==> config.mk <==
export PLATFORM = ihp-sg13g2
export DESIGN_NAME = chan_scan_mux
export DESIGN_NICKNAME = d
export VERILOG_FILES = /design/src/rtl/chan_scan_mux_pkg.sv /design/src/rtl/chan_scan_mux_next_en_chan.sv /design/src/rtl/chan_scan_mux.sv
export SDC_FILE = /design/constraint.sdc
export NUM_CORES = 1
export LEC_CHECK = 0
export BUFFER_PORTS_ARGS = -buffer_cell sg13g2_buf_2
export CAP_MARGIN = 20
export CORE_MARGIN = 25
export CORE_UTILIZATION = 47
export DETAILED_ROUTE_END_ITERATION = 10
export GPL_ROUTABILITY_DRIVEN = 1
export PLACE_DENSITY = 0.75
export SYNTH_ARGS = -nofsm -noshare
export SYNTH_HDL_FRONTEND = slang
export SYNTH_SLANG_ARGS = --single-unit
==> constraint.sdc <==
create_clock -name clk -period 1.1 [get_ports clk]
set_clock_uncertainty 0.05 [all_clocks]
set_input_delay 0.11 -clock clk [delete_from_list [all_inputs] [get_ports clk]]
set_output_delay 0.11 -clock clk [all_outputs]
set_load 0.05 [all_outputs]
==> src/rtl/chan_scan_mux_pkg.sv <==
// Shared encodings for the channel scan multiplexer: FSM states and operating modes.
package chan_scan_mux_pkg;

  typedef enum logic [1:0] {
    ST_IDLE    = 2'd0,
    ST_DWELL   = 2'd1,
    ST_PRESENT = 2'd2
  } state_e;

  localparam logic [1:0] MODE_MAN   = 2'b00;
  localparam logic [1:0] MODE_SCAN1 = 2'b01;
  localparam logic [1:0] MODE_SCANC = 2'b10;

endpackage

==> src/rtl/chan_scan_mux_next_en_chan.sv <==
// Finds the next enabled channel in a mask: lowest set bit, or the first set bit strictly
// above cur with wrap-around to the lowest when nothing lies above.
module chan_scan_mux_next_en_chan #(
  parameter  int unsigned NCH  = 8,
  localparam int unsigned SELW = $clog2(NCH)
) (
  input  logic [NCH-1:0]  mask,
  input  logic [SELW-1:0] cur,
  input  logic            from_bottom,
  output logic [SELW-1:0] nxt,
  output logic            found,
  output logic            wrapped
);

  logic [SELW-1:0] w_low;
  logic [SELW-1:0] w_above;
  logic            w_has_above;

  // Descending walk so the last hit is the lowest qualifying index.
  always_comb begin
    w_low       = '0;
    w_above     = '0;
    w_has_above = 1'b0;
    for (int k = NCH - 1; k >= 0; k--) begin
      if (mask[k]) begin
        w_low = SELW'(k);
        if (SELW'(k) > cur) begin
          w_above     = SELW'(k);
          w_has_above = 1'b1;
        end
      end
    end
  end

  assign found   = |mask;
  assign wrapped = ~from_bottom & ~w_has_above;
  assign nxt     = (from_bottom | ~w_has_above) ? w_low : w_above;

endmodule

==> src/rtl/chan_scan_mux.sv <==
// Registered NCH x W-bit multiplexer with manual select, one-pass and continuous channel
// scanning, per-channel enable mask, settle dwell and a valid/ready output handshake.
module chan_scan_mux
  import chan_scan_mux_pkg::*;
#(
  parameter  int unsigned NCH   = 8,
  parameter  int unsigned W     = 8,
  parameter  int unsigned DWELL = 4,
  localparam int unsigned SELW  = $clog2(NCH),
  localparam int unsigned DCW   = $clog2(DWELL + 1)
) (
  input  logic             clk,
  input  logic             rst,
  input  logic [NCH*W-1:0] in_data,
  input  logic [NCH-1:0]   chan_en,
  input  logic [1:0]       mode,
  input  logic [SELW-1:0]  sel,
  input  logic             start,
  input  logic             stop,
  output logic [W-1:0]     out_data,
  output logic [SELW-1:0]  out_chan,
  output logic             out_valid,
  input  logic             out_ready,
  output logic             busy,
  output logic             empty_err
);

  localparam logic [SELW-1:0] LAST_CH = SELW'(NCH - 1);

  state_e          r_state;
  logic [1:0]      r_mode;
  logic [SELW-1:0] r_ptr;
  logic [DCW-1:0]  r_cnt;
  logic            r_stop;
  logic [W-1:0]    r_out_data;
  logic [SELW-1:0] r_out_chan;
  logic            r_out_valid;
  logic            r_busy;
  logic            r_empty_err;

  state_e          w_state_nxt;
  logic [1:0]      w_mode_nxt;
  logic [SELW-1:0] w_ptr_nxt;
  logic [DCW-1:0]  w_cnt_nxt;
  logic            w_stop_nxt;
  logic [W-1:0]    w_data_nxt;
  logic [SELW-1:0] w_chan_nxt;
  logic            w_valid_nxt;
  logic            w_err_nxt;

  logic [1:0]      w_start_mode;
  logic [SELW-1:0] w_sel_clamp;
  logic [SELW-1:0] w_cap_idx;
  logic [W-1:0]    w_lane;
  logic            w_xfer;
  logic            w_stop_any;
  logic [SELW-1:0] w_nxt;
  logic            w_found;
  logic            w_wrapped;

  // One lookup serves both the first-channel search (IDLE) and the advance (PRESENT).
  chan_scan_mux_next_en_chan #(
    .NCH (NCH)
  ) u_next_en_chan (
    .mask        (chan_en),
    .cur         (r_ptr),
    .from_bottom (r_state == ST_IDLE),
    .nxt         (w_nxt),
    .found       (w_found),
    .wrapped     (w_wrapped)
  );

  assign w_start_mode = (mode == 2'b11) ? MODE_MAN : mode;
  assign w_sel_clamp  = (sel > LAST_CH) ? LAST_CH : sel;
  assign w_cap_idx    = (r_state == ST_IDLE) ? w_sel_clamp : r_ptr;
  assign w_lane       = in_data[int'(w_cap_idx) * W +: W];
  assign w_xfer       = r_out_valid & out_ready;
  assign w_stop_any   = r_stop | stop;

  // Next-state and datapath update.
  always_comb begin
    w_state_nxt = r_state;
    w_mode_nxt  = r_mode;
    w_ptr_nxt   = r_ptr;
    w_cnt_nxt   = r_cnt;
    w_stop_nxt  = r_stop;
    w_data_nxt  = r_out_data;
    w_chan_nxt  = r_out_chan;
    w_valid_nxt = r_out_valid;
    w_err_nxt   = 1'b0;
    unique case (r_state)
      ST_IDLE: begin
        w_stop_nxt = 1'b0;
        if (start) begin
          if (w_start_mode == MODE_MAN) begin
            w_mode_nxt  = MODE_MAN;
            w_data_nxt  = w_lane;
            w_chan_nxt  = w_sel_clamp;
            w_valid_nxt = 1'b1;
            w_state_nxt = ST_PRESENT;
          end else if (w_found) begin
            w_mode_nxt  = w_start_mode;
            w_ptr_nxt   = w_nxt;
            w_cnt_nxt   = DCW'(DWELL);
            w_state_nxt = ST_DWELL;
          end else begin
            w_err_nxt = 1'b1;
          end
        end
      end
      ST_DWELL: begin
        w_stop_nxt = w_stop_any;
        if (w_stop_any) begin
          w_state_nxt = ST_IDLE;
        end else if (r_cnt == DCW'(1)) begin
          w_data_nxt  = w_lane;
          w_chan_nxt  = r_ptr;
          w_valid_nxt = 1'b1;
          w_state_nxt = ST_PRESENT;
        end else begin
          w_cnt_nxt = r_cnt - DCW'(1);
        end
      end
      ST_PRESENT: begin
        w_stop_nxt = w_stop_any;
        if (w_xfer) begin
          w_valid_nxt = 1'b0;
          if ((r_mode == MODE_MAN) || w_stop_any) begin
            w_state_nxt = ST_IDLE;
          end else if (!w_found) begin
            // Mask emptied under a running scan.
            w_state_nxt = ST_IDLE;
            w_err_nxt   = 1'b1;
          end else if (w_wrapped && (r_mode == MODE_SCAN1)) begin
            w_state_nxt = ST_IDLE;
          end else begin
            w_ptr_nxt   = w_nxt;
            w_cnt_nxt   = DCW'(DWELL);
            w_state_nxt = ST_DWELL;
          end
        end
      end
      default: begin
        w_state_nxt = ST_IDLE;
        w_valid_nxt = 1'b0;
      end
    endcase
  end

  // State and output registers.
  always_ff @(posedge clk) begin
    if (rst) begin
      r_state     <= ST_IDLE;
      r_mode      <= MODE_MAN;
      r_ptr       <= '0;
      r_cnt       <= '0;
      r_stop      <= 1'b0;
      r_out_data  <= '0;
      r_out_chan  <= '0;
      r_out_valid <= 1'b0;
      r_busy      <= 1'b0;
      r_empty_err <= 1'b0;
    end else begin
      r_state     <= w_state_nxt;
      r_mode      <= w_mode_nxt;
      r_ptr       <= w_ptr_nxt;
      r_cnt       <= w_cnt_nxt;
      r_stop      <= w_stop_nxt;
      r_out_data  <= w_data_nxt;
      r_out_chan  <= w_chan_nxt;
      r_out_valid <= w_valid_nxt;
      r_busy      <= (w_state_nxt != ST_IDLE);
      r_empty_err <= w_err_nxt;
    end
  end

  assign out_data  = r_out_data;
  assign out_chan  = r_out_chan;
  assign out_valid = r_out_valid;
  assign busy      = r_busy;
  assign empty_err = r_empty_err;

endmodule

==> ihp-sg13g2_excerpts/config.mk <==
# From ihp-sg13g2/config.mk (excerpt)
# The design's config.mk overrides what is set with ?=.
export DONT_USE_CELLS += \
sg13g2_lgcp_1 \
sg13g2_sighold \
sg13g2_slgcp_1 \
sg13g2_dfrbp_2
export IO_PLACER_V ?= Metal2
export IO_PLACER_H ?= Metal3
export MIN_ROUTING_LAYER    ?= Metal2
export MAX_ROUTING_LAYER    ?= Metal5
==> ihp-sg13g2_excerpts/tech.lef <==
# From ihp-sg13g2/lef/sg13g2_tech.lef (excerpt)
LAYER Metal2
  TYPE ROUTING ;
  DIRECTION VERTICAL ;
  PITCH 0.48 ;
  WIDTH 0.20 ;
END Metal2
LAYER Metal3
  TYPE ROUTING ;
  DIRECTION HORIZONTAL ;
  PITCH 0.42 ;
  WIDTH 0.20 ;
END Metal3
LAYER Metal4
  TYPE ROUTING ;
  DIRECTION VERTICAL ;
  PITCH 0.48 ;
  WIDTH 0.20 ;
END Metal4
LAYER Metal5
  TYPE ROUTING ;
  DIRECTION HORIZONTAL ;
  PITCH 0.42 ;
  WIDTH 0.20 ;
END Metal5
# From ihp-sg13g2/lef/sg13g2_stdcell.lef (excerpt)
SITE CoreSite
  CLASS CORE ;
  SIZE 0.48 BY 3.78 ;
END CoreSite
==> ihp-sg13g2_excerpts/setRC.tcl <==
# From ihp-sg13g2/setRC.tcl (excerpt)
# kohm/um and pF/um, for estimates until the routed wires are extracted.
set_layer_rc -layer Metal2 -resistance 2.53519E-03 -capacitance 1.69121E-04
set_layer_rc -layer Metal3 -resistance 1.54329E-03 -capacitance 1.82832E-04
set_layer_rc -layer Metal4 -resistance 6.31424E-04 -capacitance 1.66454E-04
set_layer_rc -layer Metal5 -resistance 6.84051E-04 -capacitance 8.57431E-05
set_wire_rc -signal -resistance 2.07259E-03 -capacitance 1.73072E-04
set_wire_rc -clock -resistance 2.48603E-03 -capacitance 1.44812E-04
==> ihp-sg13g2_excerpts/cells.lib <==
/* Parts of the Liberty data used for synthesis and timing (excerpt, values as in the source). It
   holds, for a selection of cell families, the type with the most instances after synthesis (run
   1). It also covers part of the worst setup path after synthesis (run 1). Delay tables are given
   for some arcs of that path, cut to the rows and columns near its slews and loads. Of an arc's
   conditions, only those that set its delay on the path are kept. Everything else is left out. */
/* ihp-sg13g2/lib/sg13g2_stdcell_typ_1p20V_25C.lib */
library (sg13g2_stdcell_typ_1p20V_25C) {
  delay_model : table_lookup;
  capacitive_load_unit (1,pf);
  leakage_power_unit : "1pW";
  time_unit : "1ns";
  voltage_unit : "1V";
  nom_temperature : 25;
  nom_voltage : 1.2;
  operating_conditions (sg13g2_stdcell_typ_1p20V_25C) {
    process : 1;
    temperature : 25;
    voltage : 1.2;
  }
  lu_table_template (TIMING_DELAY_7x7ds1) {
    variable_1 : input_net_transition;
    variable_2 : total_output_net_capacitance;
  }
  cell (sg13g2_a21oi_1) {
    area : 9.072;
    cell_leakage_power : 114.477;
    pin (Y) {
      direction : "output";
      function : "!((A1*A2)+B1)";
      max_capacitance : 0.3;
    }
    pin (A1) {
      direction : "input";
      capacitance : 0.00301392;
    }
    pin (A2) {
      direction : "input";
      capacitance : 0.00304949;
    }
    pin (B1) {
      direction : "input";
      capacitance : 0.00287829;
    }
  }
  cell (sg13g2_buf_16) {
    area : 45.36;
    pin (X) {
      direction : "output";
      function : "A";
      max_capacitance : 4.8;
      timing () {
        related_pin : "A";
        timing_sense : positive_unate;
        timing_type : combinational;
        cell_fall (TIMING_DELAY_7x7ds1) {
          index_1 ("0.0186, 0.0966");
          index_2 ("0.001, 0.3744, 0.624");
          values ( \
            "0.0631229, 0.12956, 0.165312", \
            "0.100157, 0.167888, 0.203552" \
          );
        }
      }
    }
    pin (A) {
      direction : "input";
      capacitance : 0.0170499;
    }
  }
  cell (sg13g2_dfrbpq_1) {
    area : 48.9888;
    cell_leakage_power : 510.516;
    pin (Q) {
      direction : "output";
      function : "IQ";
      max_capacitance : 0.3;
      timing () {
        related_pin : "CLK";
        timing_sense : non_unate;
        timing_type : rising_edge;
        cell_fall (TIMING_DELAY_7x7ds1) {
          index_1 ("0.0186, 0.0966");
          index_2 ("0.001, 0.0234, 0.039");
          values ( \
            "0.154285, 0.209118, 0.243731", \
            "0.191894, 0.246853, 0.281603" \
          );
        }
      }
    }
    pin (CLK) {
      direction : "input";
      capacitance : 0.00276968;
    }
    pin (D) {
      direction : "input";
      capacitance : 0.00141962;
    }
    pin (RESET_B) {
      direction : "input";
      capacitance : 0.00508666;
    }
    ff (IQ,IQN) {
      clear : "RESET_B'";
      clocked_on : "CLK";
      next_state : "D";
    }
  }
  cell (sg13g2_mux2_1) {
    area : 18.144;
    cell_leakage_power : 246.339;
    pin (X) {
      direction : "output";
      function : "(!S*A0)+(S*A1)";
      max_capacitance : 0.3;
      timing () {
        related_pin : "S";
        timing_sense : negative_unate;
        timing_type : combinational;
        when : "(A0 * !A1)";
        cell_fall (TIMING_DELAY_7x7ds1) {
          index_1 ("0.0186, 0.0966");
          index_2 ("0.001, 0.0234");
          values ( \
            "0.138607, 0.204684", \
            "0.171992, 0.237997" \
          );
        }
      }
    }
    pin (A0) {
      direction : "input";
      capacitance : 0.00278055;
    }
    pin (A1) {
      direction : "input";
      capacitance : 0.00288461;
    }
    pin (S) {
      direction : "input";
      capacitance : 0.00505031;
    }
  }
  cell (sg13g2_nor2_1) {
    area : 7.2576;
    cell_leakage_power : 82.9235;
    pin (Y) {
      direction : "output";
      function : "!(A+B)";
      max_capacitance : 0.3;
      timing () {
        related_pin : "B";
        timing_sense : negative_unate;
        timing_type : combinational;
        cell_fall (TIMING_DELAY_7x7ds1) {
          index_1 ("0.0186, 0.0966");
          index_2 ("0.001, 0.0234");
          values ( \
            "0.0219387, 0.0737406", \
            "0.0431965, 0.119781" \
          );
        }
      }
    }
    pin (A) {
      direction : "input";
      capacitance : 0.00304068;
    }
    pin (B) {
      direction : "input";
      capacitance : 0.00291906;
    }
  }
  cell (sg13g2_o21ai_1) {
    area : 9.072;
    cell_leakage_power : 126.64;
    pin (Y) {
      direction : "output";
      function : "!((A1+A2)*B1)";
      max_capacitance : 0.3;
      timing () {
        related_pin : "A2";
        timing_sense : negative_unate;
        timing_type : combinational;
        cell_rise (TIMING_DELAY_7x7ds1) {
          index_1 ("0.0186, 0.0966, 0.174");
          index_2 ("0.001, 0.0234");
          values ( \
            "0.0584838, 0.216364", \
            "0.0878974, 0.251992", \
            "0.108542, 0.286795" \
          );
        }
      }
    }
    pin (A1) {
      direction : "input";
      capacitance : 0.00337155;
    }
    pin (A2) {
      direction : "input";
      capacitance : 0.0033406;
    }
    pin (B1) {
      direction : "input";
      capacitance : 0.00320963;
    }
  }
}
* After elaboration in Yosys (flattened, before gate mapping) *
Index checks and enable logic that the tools add are counted.

storage, ports and cells
  word-level logic and storage cells = 151
  bits in writable memories = 0
  memory bits (read-only) = 0
  memories = 0
  output and inout port bits = 14
  flip-flop bits (word level) = 25
  bits in latches = 0

cells by class
  reduce and logical (&&, ||, !) cells = 18
  multipliers = 0
  $add $sub $neg = 1
  divide/modulo/power cells = 0
  $lt $le $gt $ge = 7
  bitwise operators = 6
  shifts and indexed selects = 1
  mux-type cells = 92
  equal/unequal tests = 16

operators with widths
  operator              number
  $mux W3               44
  $shiftx A64 B7 Y8     1
  $mux W8               4
  $mux W1               27
  $ne A2 B2 Y1 const B  11
  $mux W2               9
  $pmux W8 S2           1
  $gt A3 B3 Y1 const A  4
  $pmux W3 S2           2
  $reduce_and A10 Y1    1
  $reduce_and A5 Y1     2
  $reduce_bool A2 Y1    5
  $pmux W3 S3           1
  $reduce_and A8 Y1     1
  $reduce_or A8 Y1      1
  $gt A2 B3 Y1 const A  2
  $logic_not A2 Y1      3
  $pmux W2 S3           1
  $eq A2 B1 Y1 const B  2
  $eq A2 B2 Y1 const B  2
  $pmux W1 S2           2
  $eq A3 B1 Y1 const B  1
  $gt A1 B3 Y1 const A  1
  $pmux W1 S3           1
  other kinds (9)       12

* Longest topological paths before layout *
Gate-level depths: netlist (run 1).

  word-level depth = 24
  gate-level depth with buffers = 8

* Modules after synthesis *
From an unflattened synthesis (run 1), not the netlist that was laid out.

second synthesis, totals
  cells, all modules = 386
  area, all modules = 4,619.3 sq um

by module, submodules not included
  module                      sequential area each (sq um)  cells an instance  instances  area each (sq um)
  chan_scan_mux               1,224.7                       334                1          4,125.9
  chan_scan_mux_next_en_chan  0.0                           52                 1          493.4

* Worst setup path after synthesis (run 1) *
OpenSTA, ideal clock, no wires.

  path kind = register -> register
  start = register r_state[0]
  end = register r_out_data[0], in the netlist out_data[0]
  buffers on the path = 2
  stages on the path, launching flop included = 9
  data arrival time = 1.078 ns
  setup slack = -0.155 ns
  required time = 0.923 ns
  path through = dfrbpq_1 > nor2_2 > mux2_1 > buf_8 > buf_16 > mux2_1 > nor2_1 > or4_1 > o21ai_1

on the way
  longest elaborated chain between the ends = 6
  elaborated cells between the ends (all ways) = 15

RTL lines
  element                            RTL line                                   text
  from (decl)                        chan_scan_mux.sv:30                        state_e r_state;
  from (signal assigned)             chan_scan_mux.sv:164                       r_state <= w_state_nxt;
  $logic_not A2 Y1                   chan_scan_mux.sv:75, chan_scan_mux.sv:91
  $mux W3                            chan_scan_mux.sv:75                        assign w_cap_idx = (r_state == ST_IDLE) ? w_sel_clamp : r_ptr;
  $shiftx A64 B7 Y8                  chan_scan_mux.sv:76                        assign w_lane = in_data[int'(w_cap_idx) * W +: W];
  $mux W8, on equally long branches  chan_scan_mux.sv:115, chan_scan_mux.sv:95
  $mux W8, on equally long branches  chan_scan_mux.sv:113, chan_scan_mux.sv:94
  $pmux W8 S2                        chan_scan_mux.sv:91                        unique case (r_state)
  to (signal assigned)               chan_scan_mux.sv:169                       r_out_data <= w_data_nxt;
  to (decl)                          chan_scan_mux.sv:35                        logic [W-1:0] r_out_data;

Parallel ways exist; a longest one is shown, timed or not. The select of a mux whose other input is x is not followed.
A chain may end at the register's enable or synchronous reset.

* Worst setup path after layout (run 1) *
  start = register r_state[1]
  end = register r_out_data[6], in the netlist out_data[6]

The elaborated chain is that of the path after synthesis.

* The excerpt's cells in the synthesized netlist (run 1) *
instances and area
  cell type                      number  area (sq um)
  nor2_1                         52      377.4
  mux2_1                         32      580.6
  o21ai_1                        27      244.9
  dfrbpq_1                       25      1,224.7
  a21oi_1                        15      136.1
  buf_16                         3       136.1
  types not in the excerpt (29)  134     1,460.4
  all cells                      288     4,160.3

* Worst setup path after synthesis (run 1), arc by arc *
OpenSTA, ideal clock, no wires.

launch
  path kind = register -> register
  clock arrival at the launching flip-flop = 0.0000 ns

arcs
  cell type  timing arc  edge in and out  slew at the input (ns)  load (pF)  cell delay (ns)  arrival at the output (ns)
  dfrbpq_1   CLK to Q    rise to fall     0.0000                  0.0276     0.2095           0.2095
  nor2_2     A to Y      fall to rise     0.0913                  0.0078     0.0834           0.2928
  mux2_1     S to X      rise to fall     0.0590                  0.0084     0.1778           0.4706
  buf_8      A to X      fall to fall     0.0504                  0.0603     0.0992           0.5699
  buf_16     A to X      fall to fall     0.0387                  0.0500     0.0814           0.6513
  mux2_1     S to X      fall to rise     0.0259                  0.0030     0.1248           0.7762
  nor2_1     B to Y      rise to fall     0.0311                  0.0026     0.0292           0.8054
  or4_1      A to X      fall to fall     0.0394                  0.0032     0.2017           1.0071
  o21ai_1    A2 to Y     fall to rise     0.0426                  0.0014     0.0704           1.0775

end of the path
  data arrival time = 1.0775 ns
  required time = 0.9230 ns
  setup slack = -0.1546 ns

==> run metrics, run 1 <==
Well Taps=0; DRC violation count after routing=0; maximum operating frequency=0.7502 GHz; instance count on the critical path=7; commonest cells after routing, fill and taps aside=sg13g2_buf_2 (104), sg13g2_buf_1 (72), sg13g2_nor2_1 (48), sg13g2_mux2_1 (31), sg13g2_o21ai_1 (27); proportion of layout cells with a drive suffix above 1=0.3172; status=finished, violations left; starting density of the core=0.4900; global-route congestion overflow total=0; Longest Clk Path Bufs=2; Final ANT Viol Nets=0; max-cap check violation count=0; reg-to-reg startpoint=r_state[1]$_SDFF_PP0_; Metal2 wire length=6109 um; Buf/Inv on CP=1; power share of the sequential group=0.495; netlist area before placement=0.004160 sq mm; number of rows in the core area=24; core footprint=0.008491 sq mm; WL Metal3=5167 um; failing checks=setup timing; cts bufs inserted=5; IO buf count=95; Tightest Pin Transition=179.3 ps; P per Cell Area=458.1 mW/mm^2; hold buffer count at cts=0; clock edge transition at the registers on the reported setup and hold paths=50 ps; share of power burned in the clock network=0.138; worst hold endpoint=out_data[3]$_SDFFE_PP0P_; Cell Chain, Critical Path=nor2_2 -> mux2_2 -> buf_8 -> mux2_2 -> nor2_2 -> or4_1 -> o21ai_1; wire length per cell=23.53 um; total length of routed wires=11,650 um; Reg-to-Reg End=out_data[6]$_SDFFE_PP0P_; Pre-antenna DRT Iters=4; part of the total power dissipated in combinational logic=0.367; depth of the worst register-to-register path=7; uppermost layer routed=Metal4; timing startpoint of the critical path=r_state[1]$_SDFF_PP0_; number of clock sinks seen by CTS=25; detailed router's first-iteration violation count=137; setup repair after global routing missed its margin=yes; headroom to the max-slew limit=0.9285; XOR/XNOR Fraction of Synth Area=0.003489; CTS tree=built; number of nets in the layout=576; via count of the first global-routing pass=2,707; hold wc startpoint=rst; die area=0.02076 sq mm; Final Hold Fails=0; clk root buf=sg13g2_buf_4; post-synthesis simple-gate area fraction=0.3227; critical path launch point type=flip-flop; die height=144.1 um; slack of the critical path=-233.0 ps; number of warning messages in the yosys log=1; synthesized instance count=288; clock latency reported for the late side of the worst-skew pair=200 ps; class of the worst hold path=primary input to flip-flop; placed wire-length estimate=9622 um; standard cell with the maximum stage delay on the critical path=sg13g2_mux2_2; net switching power=0.7085 mW; number of setup violations in the final report=17; final worst-path cycle share=1.212; synthesis-to-layout area growth=43.96%; kind of cell with the highest combined delay on the critical path=multiplexers; Int Pwr=2.035 mW; antenna violations before repair=0; All-Layer GR Usage=0.07166; largest cells by area after synthesis=sg13g2_dfrbpq_1 (29%), sg13g2_mux2_1 (14%), sg13g2_nor2_1 (9.1%); total I/O pin count=96; Metal4 WL=369 um; critical path capture point type=flip-flop; type of the worst setup path=flip-flop to flip-flop; vias per std cell=5.382; Synth area leader=sg13g2_dfrbpq_1; final hold slack=104.6 ps; Compound-Gate Fraction of Synth Area=0.1356; pin count of the biggest net entering global routing=9; max-fanout violation count=0; gpl congestion=0.5721; combinational family with the most area after synthesis=simple AND/OR/NAND/NOR gates; Sw Share=0.2583; via count=2,664; number of pins with negative max-slew slack in the final report=0; portion of netlist area occupied by mux cells=0.1492; Hold Path Stages=3; number of unique standard cell types used by synthesis=35; number of diodes added for antenna fixing=0; FF+latch count, synth=25; Crit path required time=1120 ps; minimum period implied by the final worst setup slack=1333 ps; sequential element share of the synthesized area=0.2944; largest incremental delay on the critical path=270 ps; chip width=144.1 um; most common cell after layout, fill and taps aside=sg13g2_buf_2; post-synth top area share=0.2944; maximum fanout count along the critical path=6; global-route wire length before repair=17,190 um; data arrival time of the critical path=1350 ps; leakage power summed over all cells=195.5 nW; worst reg-to-reg setup slack=-230 ps; depth of the CTS H-tree=2; Setup Total Neg Slack=-3184 ps; maximum resistive drop on vdd=4.263 mV; mean instance size in the synthesized netlist=14.45 sq um
flip-flops by register name (all words and copies together), names as in the netlist:
| register | flops |
|---|---|
| out_data | 8 |
| out_chan | 3 |
| r_cnt | 3 |
| r_ptr | 3 |
| r_mode | 2 |
| r_state | 2 |
| busy | 1 |
| empty_err | 1 |
| out_valid | 1 |
| r_stop | 1 |
kinds of logic after synthesis:
| family | Yosys count |
|---|---|
| and+or+nand+nor | 146 |
| muxes | 34 |
| xor gates and xnor gates | 1 |
| other | 1 |
| AOI/OAI and AO/OA | 56 |
| buffers and inverters | 25 |
| DFF | 25 |
area by class of cell:
type / instances / area (sq um)
clock buffers: 5 / 72.58
inverters: 9 / 48.99
flip-flops and latches: 25 / 1234
multi-input cells: 237 / 2635
tie cells: 25 / 181.4
clock inverters: 3 / 16.33
repair buffers: 191 / 1802
fillers: 429 / 2502
per-stage QoR:
| step | total power, mW | instance area [sq um] | util | instances | setup WS (ps) |
|---|---|---|---|---|---|
| after global routing | 2.866 | 5989 | 0.7053 | 495 | -328.8 |
| after global placement | 2.239 | 5587 | 0.6579 | 475 | -208.4 |
| after detailed placement | 2.258 | 5587 | 0.6579 | 475 | -217.5 |
| after CTS | 2.679 | 5782 | 0.6810 | 486 | -190.4 |
| after floorplan | 1.993 | 4358 | - | 312 | -116.9 |
| final | 2.743 | 5989 | 0.7053 | 495 | -233.0 |
power by group through the flow:
stage	Clock [mW]	Combinational, mW	Sequential, mW
after detailed placement	0	0.887	1.37
after global placement	0	0.870	1.37
after CTS	0.389	0.935	1.36
after floorplan	0	0.546	1.45
final	0.378	1.01	1.36
after global routing	0.423	1.08	1.36
worst reg2reg max path: cells and delay by family (launching register included):
family / cells / stage delay (ps)
DFF: 1 / 200
buffers and inverters: 1 / 120
and+or+nand+nor: 3 / 320
AOI/OAI and AO/OA: 1 / 90
muxes: 2 / 420
cell usage after synthesis, drive strengths merged:
master and n:
nor2b 12, or3 2, mux2 34, or4 8
buf 16, nor4 4, nand2b 7, nand3b 10
nor3 13, and4 1, xnor2 1, and2 6
tiehi 1, a221oi 3, a21oi 18, inv 9
o21ai 27, nand2 14, and3 3, nand3 5
or2 7, nor2 53, nand4 1, dfrbpq 25
a21o 4, a22oi 4
per-layer routing:
metal | GRT usage | up-vias
Metal5 | 0 | -
Metal4 | 0.001294 | 0
Metal3 | 0.1177 | 63
Metal2 | 0.1739 | 1182
Metal1 | - | 1419
worst max path at each step:
stage | slack (ps) | to
finish | -230 | out_data[6]$_SDFFE_PP0P_
global route | -330 | r_cnt[2]$_SDFFE_PP0P_
CTS | -190 | out_data[6]$_SDFFE_PP0P_
detailed placement | -220 | out_data[6]$_SDFFE_PP0P_
global placement | -210 | out_data[6]$_SDFFE_PP0P_
floorplan | -120 | out_data[0]$_SDFFE_PP0P_
timing repair:
item                       4_1_cts  5_1_grt
setup buffers                    3        9
setup endpoints to repair       19       23
pin swaps                        5       11
resized for setup               12       22
Note: power is estimated with default switching activity, not from simulation.
==> inputs of run 2 (changes only) <==
Settings changed: CELL_PAD_IN_SITES_DETAIL_PLACEMENT set to 0, CELL_PAD_IN_SITES_GLOBAL_PLACEMENT set to 1, CORE_UTILIZATION 47 to 35, PLACE_DENSITY 0.75 to not set, PLACE_DENSITY_LB_ADDON set to 0.1.
==> run metrics, run 2 (synthesis results as in run 1) <==
total length of routed wires=11,470 um; number of pins with negative max-slew slack in the final report=0; class of the worst hold path=primary input to flip-flop; setup repair after global routing missed its margin=yes; critical path launch point type=flip-flop; placed wire-length estimate=9678 um; Tightest Pin Transition=229.8 ps; Pre-antenna DRT Iters=4; data arrival time of the critical path=1310 ps; failing checks=setup timing; type of the worst setup path=flip-flop to flip-flop; starting density of the core=0.3624; proportion of layout cells with a drive suffix above 1=0.3466; IO buf count=95; via count=2,608; Util after Layout=0.5330; final worst-path cycle share=1.176; wire length per cell=22.84 um; Crit path required time=1120 ps; Longest Clk Path Bufs=2; clock latency reported for the late side of the worst-skew pair=200 ps; die height=159.0 um; core footprint=0.01148 sq mm; number of nets in the layout=583; clock edge transition at the registers on the reported setup and hold paths=60 ps; number of diodes added for antenna fixing=0; leakage power summed over all cells=366.4 nW; Final ANT Viol Nets=0; Well Taps=0; cts bufs inserted=5; number of setup violations in the final report=20; global-route wire length before repair=17,690 um; global-route congestion overflow total=0; depth of the CTS H-tree=2; worst reg-to-reg setup slack=-190 ps; hold buffer count at cts=0; clk root buf=sg13g2_buf_4; most common cell after layout, fill and taps aside=sg13g2_buf_2; Setup Total Neg Slack=-2570 ps; CTS tree=built; total I/O pin count=96; maximum resistive drop on vdd=7.213 mV; status=finished, violations left; Final Total Pwr=2.772 mW; headroom to the max-slew limit=0.9083; via count of the first global-routing pass=2,816; number of rows in the core area=28; maximum fanout count along the critical path=6; Largest register FFs=8; depth of the worst register-to-register path=7; DRC violation count after routing=0; detailed router's first-iteration violation count=100; number of clock sinks seen by CTS=25; maximum operating frequency=0.7730 GHz; chip width=159.0 um; minimum period implied by the final worst setup slack=1294 ps; synthesis-to-layout area growth=47.10%; gpl congestion=0.5443; filler cell count=714; max-cap check violation count=0; slack of the critical path=-193.6 ps; Hold Path Stages=3; Final Hold Fails=0; antenna violations before repair=0; pin count of the biggest net entering global routing=9; commonest cells after routing, fill and taps aside=sg13g2_buf_2 (106), sg13g2_buf_1 (75), sg13g2_nor2_1 (45), sg13g2_mux2_1 (31), sg13g2_o21ai_1 (27); max-fanout violation count=0; P per Cell Area=453.0 mW/mm^2; All-Layer GR Usage=0.06059; vias per std cell=5.195; die area=0.02529 sq mm; critical path capture point type=flip-flop
-- run 2: critical path: stages (launching register included) --
cell,delay [ps]
sg13g2_dfrbpq_2,210
sg13g2_nor2_2,70
sg13g2_mux2_2,260
sg13g2_buf_4,120
sg13g2_mux2_1,140
sg13g2_nor2_1,30
sg13g2_or4_1,200
sg13g2_o21ai_1,90
-- run 2: final cells by class --
cell class                      instances  area [sq um]  share of cell area
Sequential cell                        25          1237              0.2022
Clock inverter                          3         16.33            0.002668
Tie cell                               25         181.4             0.02965
Multi-Input combinational cell        237          2682              0.4382
Clock buffer                            5         72.58             0.01186
Timing Repair Buffer                  198          1880              0.3071
Inverter                                9         50.80            0.008301
-- run 2: layer usage --
layer | share of wire | up-vias | wire length (um) | global-route usage
Metal5 | 0 | - | 0 | 0
Metal4 | 0.023 | 0 | 260 | 0.002099
Metal3 | 0.45 | 49 | 5217 | 0.1008
Metal2 | 0.52 | 1120 | 5989 | 0.1443
Metal1 | - | 1439 | - | -
-- run 2: power by group --
part	switching [mW]	total, mW	internal (mW)
registers	0.0292	1.36	1.33
clock network	0.221	0.398	0.177
logic	0.475	1.02	0.542
total	0.726	2.77	2.05
-- run 2: path summary, 6_finish.rpt --
check | endpoint | start
setup / recovery | out_data[1]$_SDFFE_PP0P_ | r_state[0]$_SDFF_PP0_
hold / removal | out_data[4]$_SDFFE_PP0P_ | rst
setup reg to reg | out_data[1]$_SDFFE_PP0P_ | r_state[0]$_SDFF_PP0_
hold reg to reg | out_data[3]$_SDFFE_PP0P_ | out_data[3]$_SDFFE_PP0P_
-- run 2: stage by stage --
stage               setup WS, ps  cells  cell area (sq um)  hold slack, ps
finish                    -193.6    502               6120           87.50
global route              -262.7    502               6120           87.93
CTS                       -195.5    496               5879           81.84
detailed placement        -194.5    479               5650           239.1
global placement          -167.3    479               5650           233.6
floorplan                 -116.9    312               4358           180.3
-- run 2: what timing repair did --
item / CTS / global route
setup buffers: 9 / 12
endpoints found under the setup margin: 21 / 23
pin swaps: 16 / 13
resized for setup: 17 / 36
==> inputs of run 3 (changes only) <==
Settings changed: HOLD_SLACK_MARGIN set to 0.1.
==> run metrics, run 3 (synthesis results as in run 1) <==
depth of the worst register-to-register path=7; Pre-antenna DRT Iters=4; critical path capture point type=flip-flop; synthesis-to-layout area growth=47.49%; area taken by multi-input logic gates=0.002682 sq mm; class of the worst hold path=primary input to flip-flop; clk root buf=sg13g2_buf_4; maximum resistive drop on vdd=7.214 mV; via count=2,602; number of setup violations in the final report=20; Metal4 WL=260 um; depth of the CTS H-tree=2; Tightest Pin Transition=229.8 ps; Metal2 wire length=5979 um; core footprint=0.01148 sq mm; GRT Metal4 Usage=0.002099; Hold Path Stages=4; Longest Clk Path Bufs=2; cts bufs inserted=5; non-filler cells in the finished layout=503; clock latency reported for the late side of the worst-skew pair=200 ps; largest incremental delay on the critical path=250 ps; All-Layer GR Usage=0.06063; worst reg-to-reg setup slack=-190 ps; DRC violation count after routing=0; WL Metal3=5233 um; number of nets in the layout=584; leakage power summed over all cells=366.0 nW; CTS tree=built; global-route wire length before repair=17,700 um; Crit path required time=1120 ps; Well Taps=0; P per Cell Area=452.1 mW/mm^2; timing startpoint of the critical path=r_state[0]$_SDFF_PP0_; IO buf count=95; GRT busiest layer=Metal2; Reg-to-Reg End=out_data[1]$_SDFFE_PP0P_; number of clock sinks seen by CTS=25; max-fanout violation count=0; minimum period implied by the final worst setup slack=1293 ps; die height=159.0 um; detailed router's first-iteration violation count=109; antenna violations before repair=0; gpl congestion=0.5443; GR Metal2 Demand/Resource=0.1443; maximum fanout count along the critical path=6; commonest cells after routing, fill and taps aside=sg13g2_buf_2 (106), sg13g2_buf_1 (75), sg13g2_nor2_1 (45), sg13g2_mux2_1 (31), sg13g2_o21ai_1 (27); worst hold endpoint=r_stop$_SDFFE_PP0P_; number of diodes added for antenna fixing=0; clock edge transition at the registers on the reported setup and hold paths=60 ps; headroom to the max-slew limit=0.9083; DP Cell Count=479; Layout Cell Area excl Fill=0.006136 sq mm; pin count of the biggest net entering global routing=9; hold wc startpoint=stop; most common cell after layout, fill and taps aside=sg13g2_buf_2; final worst-path cycle share=1.175; Final ANT Viol Nets=0; global-route congestion overflow total=0; via count of the first global-routing pass=2,822; Largest register FFs=8; total I/O pin count=96; setup repair after global routing missed its margin=yes; slack of the critical path=-193.0 ps; reg-to-reg startpoint=r_state[0]$_SDFF_PP0_; filler cell count=712; total length of routed wires=11,470 um; standard cell with the maximum stage delay on the critical path=sg13g2_mux2_2; placed wire-length estimate=9678 um; Cell Chain, Critical Path=nor2_2 -> mux2_2 -> buf_4 -> mux2_1 -> nor2_1 -> or4_1 -> o21ai_1; failing checks=setup timing; post-placement cell area=0.005650 sq mm; Setup Total Neg Slack=-2564 ps; number of rows in the core area=28; critical path launch point type=flip-flop; data arrival time of the critical path=1310 ps; proportion of layout cells with a drive suffix above 1=0.3459; starting density of the core=0.3624; chip width=159.0 um; wire length per cell=22.81 um; Buf/Inv on CP=1; Sequential Area=0.001237 sq mm; global-route Metal3 utilization=0.1009; kind of cell with the highest combined delay on the critical path=multiplexers; type of the worst setup path=flip-flop to flip-flop; Final Hold Fails=0; vias per std cell=5.173; die area=0.02529 sq mm; max-cap check violation count=0; number of pins with negative max-slew slack in the final report=0; status=finished, violations left; maximum operating frequency=0.7734 GHz
==> run 3: cell count changes in the layout (fill, tap and decap cells not counted) <==
cell                  before  now
sg13g2_dlygate4sd3_1       0    1
==> run 3: layer usage <==
metal | share of wire | up-vias
Metal2 | 0.52 | 1113
Metal4 | 0.023 | 0
Metal1 | - | 1440
Metal3 | 0.46 | 49
Metal5 | 0 | -
==> run 3: worst register-to-register path, stage delays in order, from the launching register on <==
cell             delay (ps)
sg13g2_dfrbpq_2         210
sg13g2_nor2_2            70
sg13g2_mux2_2           250
sg13g2_buf_4            120
sg13g2_mux2_1           140
sg13g2_nor2_1            30
sg13g2_or4_1            200
sg13g2_o21ai_1           90
==> run 3: per-stage QoR <==
step | power [mW] | utilization | hold slack, ps | worst slack (ps)
CTS | 2.721 | 0.5134 | 121.9 | -195.5
detailed placement | 2.283 | 0.4921 | 239.1 | -194.5
floorplan | 1.993 | - | 180.3 | -116.9
finish | 2.774 | 0.5345 | 142.1 | -193.0
global route | 2.922 | 0.5345 | 155.2 | -262.7
global placement | 2.276 | 0.4921 | 233.6 | -167.3
==> run 3: worst max-delay path by stage <==
stage	cells after the start	slack, ps	endpoint
floorplan	8	-120	out_data[0]$_SDFFE_PP0P_
global placement	7	-170	out_data[6]$_SDFFE_PP0P_
detailed placement	7	-190	out_data[6]$_SDFFE_PP0P_
CTS	7	-200	out_data[6]$_SDFFE_PP0P_
global route	7	-260	out_data[1]$_SDFFE_PP0P_
finish	7	-190	out_data[1]$_SDFFE_PP0P_
==> run 3: repair_timing <==
action / in CTS / in global routing
endpoints found under the hold margin: 1 / 0
endpoints found under the setup margin: 21 / 23
resized for setup: 17 / 36
setup buffers: 9 / 12
hold buffers: 1 / 0
pin swaps: 16 / 13
==> run 3: power breakdown <==
| part | internal, mW | switching [mW] | total [mW] |
|---|---|---|---|
| sequential | 1.33 | 0.0290 | 1.36 |
| combinational | 0.544 | 0.476 | 1.02 |
| clock | 0.177 | 0.221 | 0.398 |
==> run 3: area by class of cell <==
class                   count  area share
clock buffers               5     0.01183
clock inverters             3    0.002661
inverters                   9    0.008279
multi-input cells         237      0.4370
flip-flops and latches     25      0.2017
tie cells                  25     0.02957
repair buffers            199      0.3090
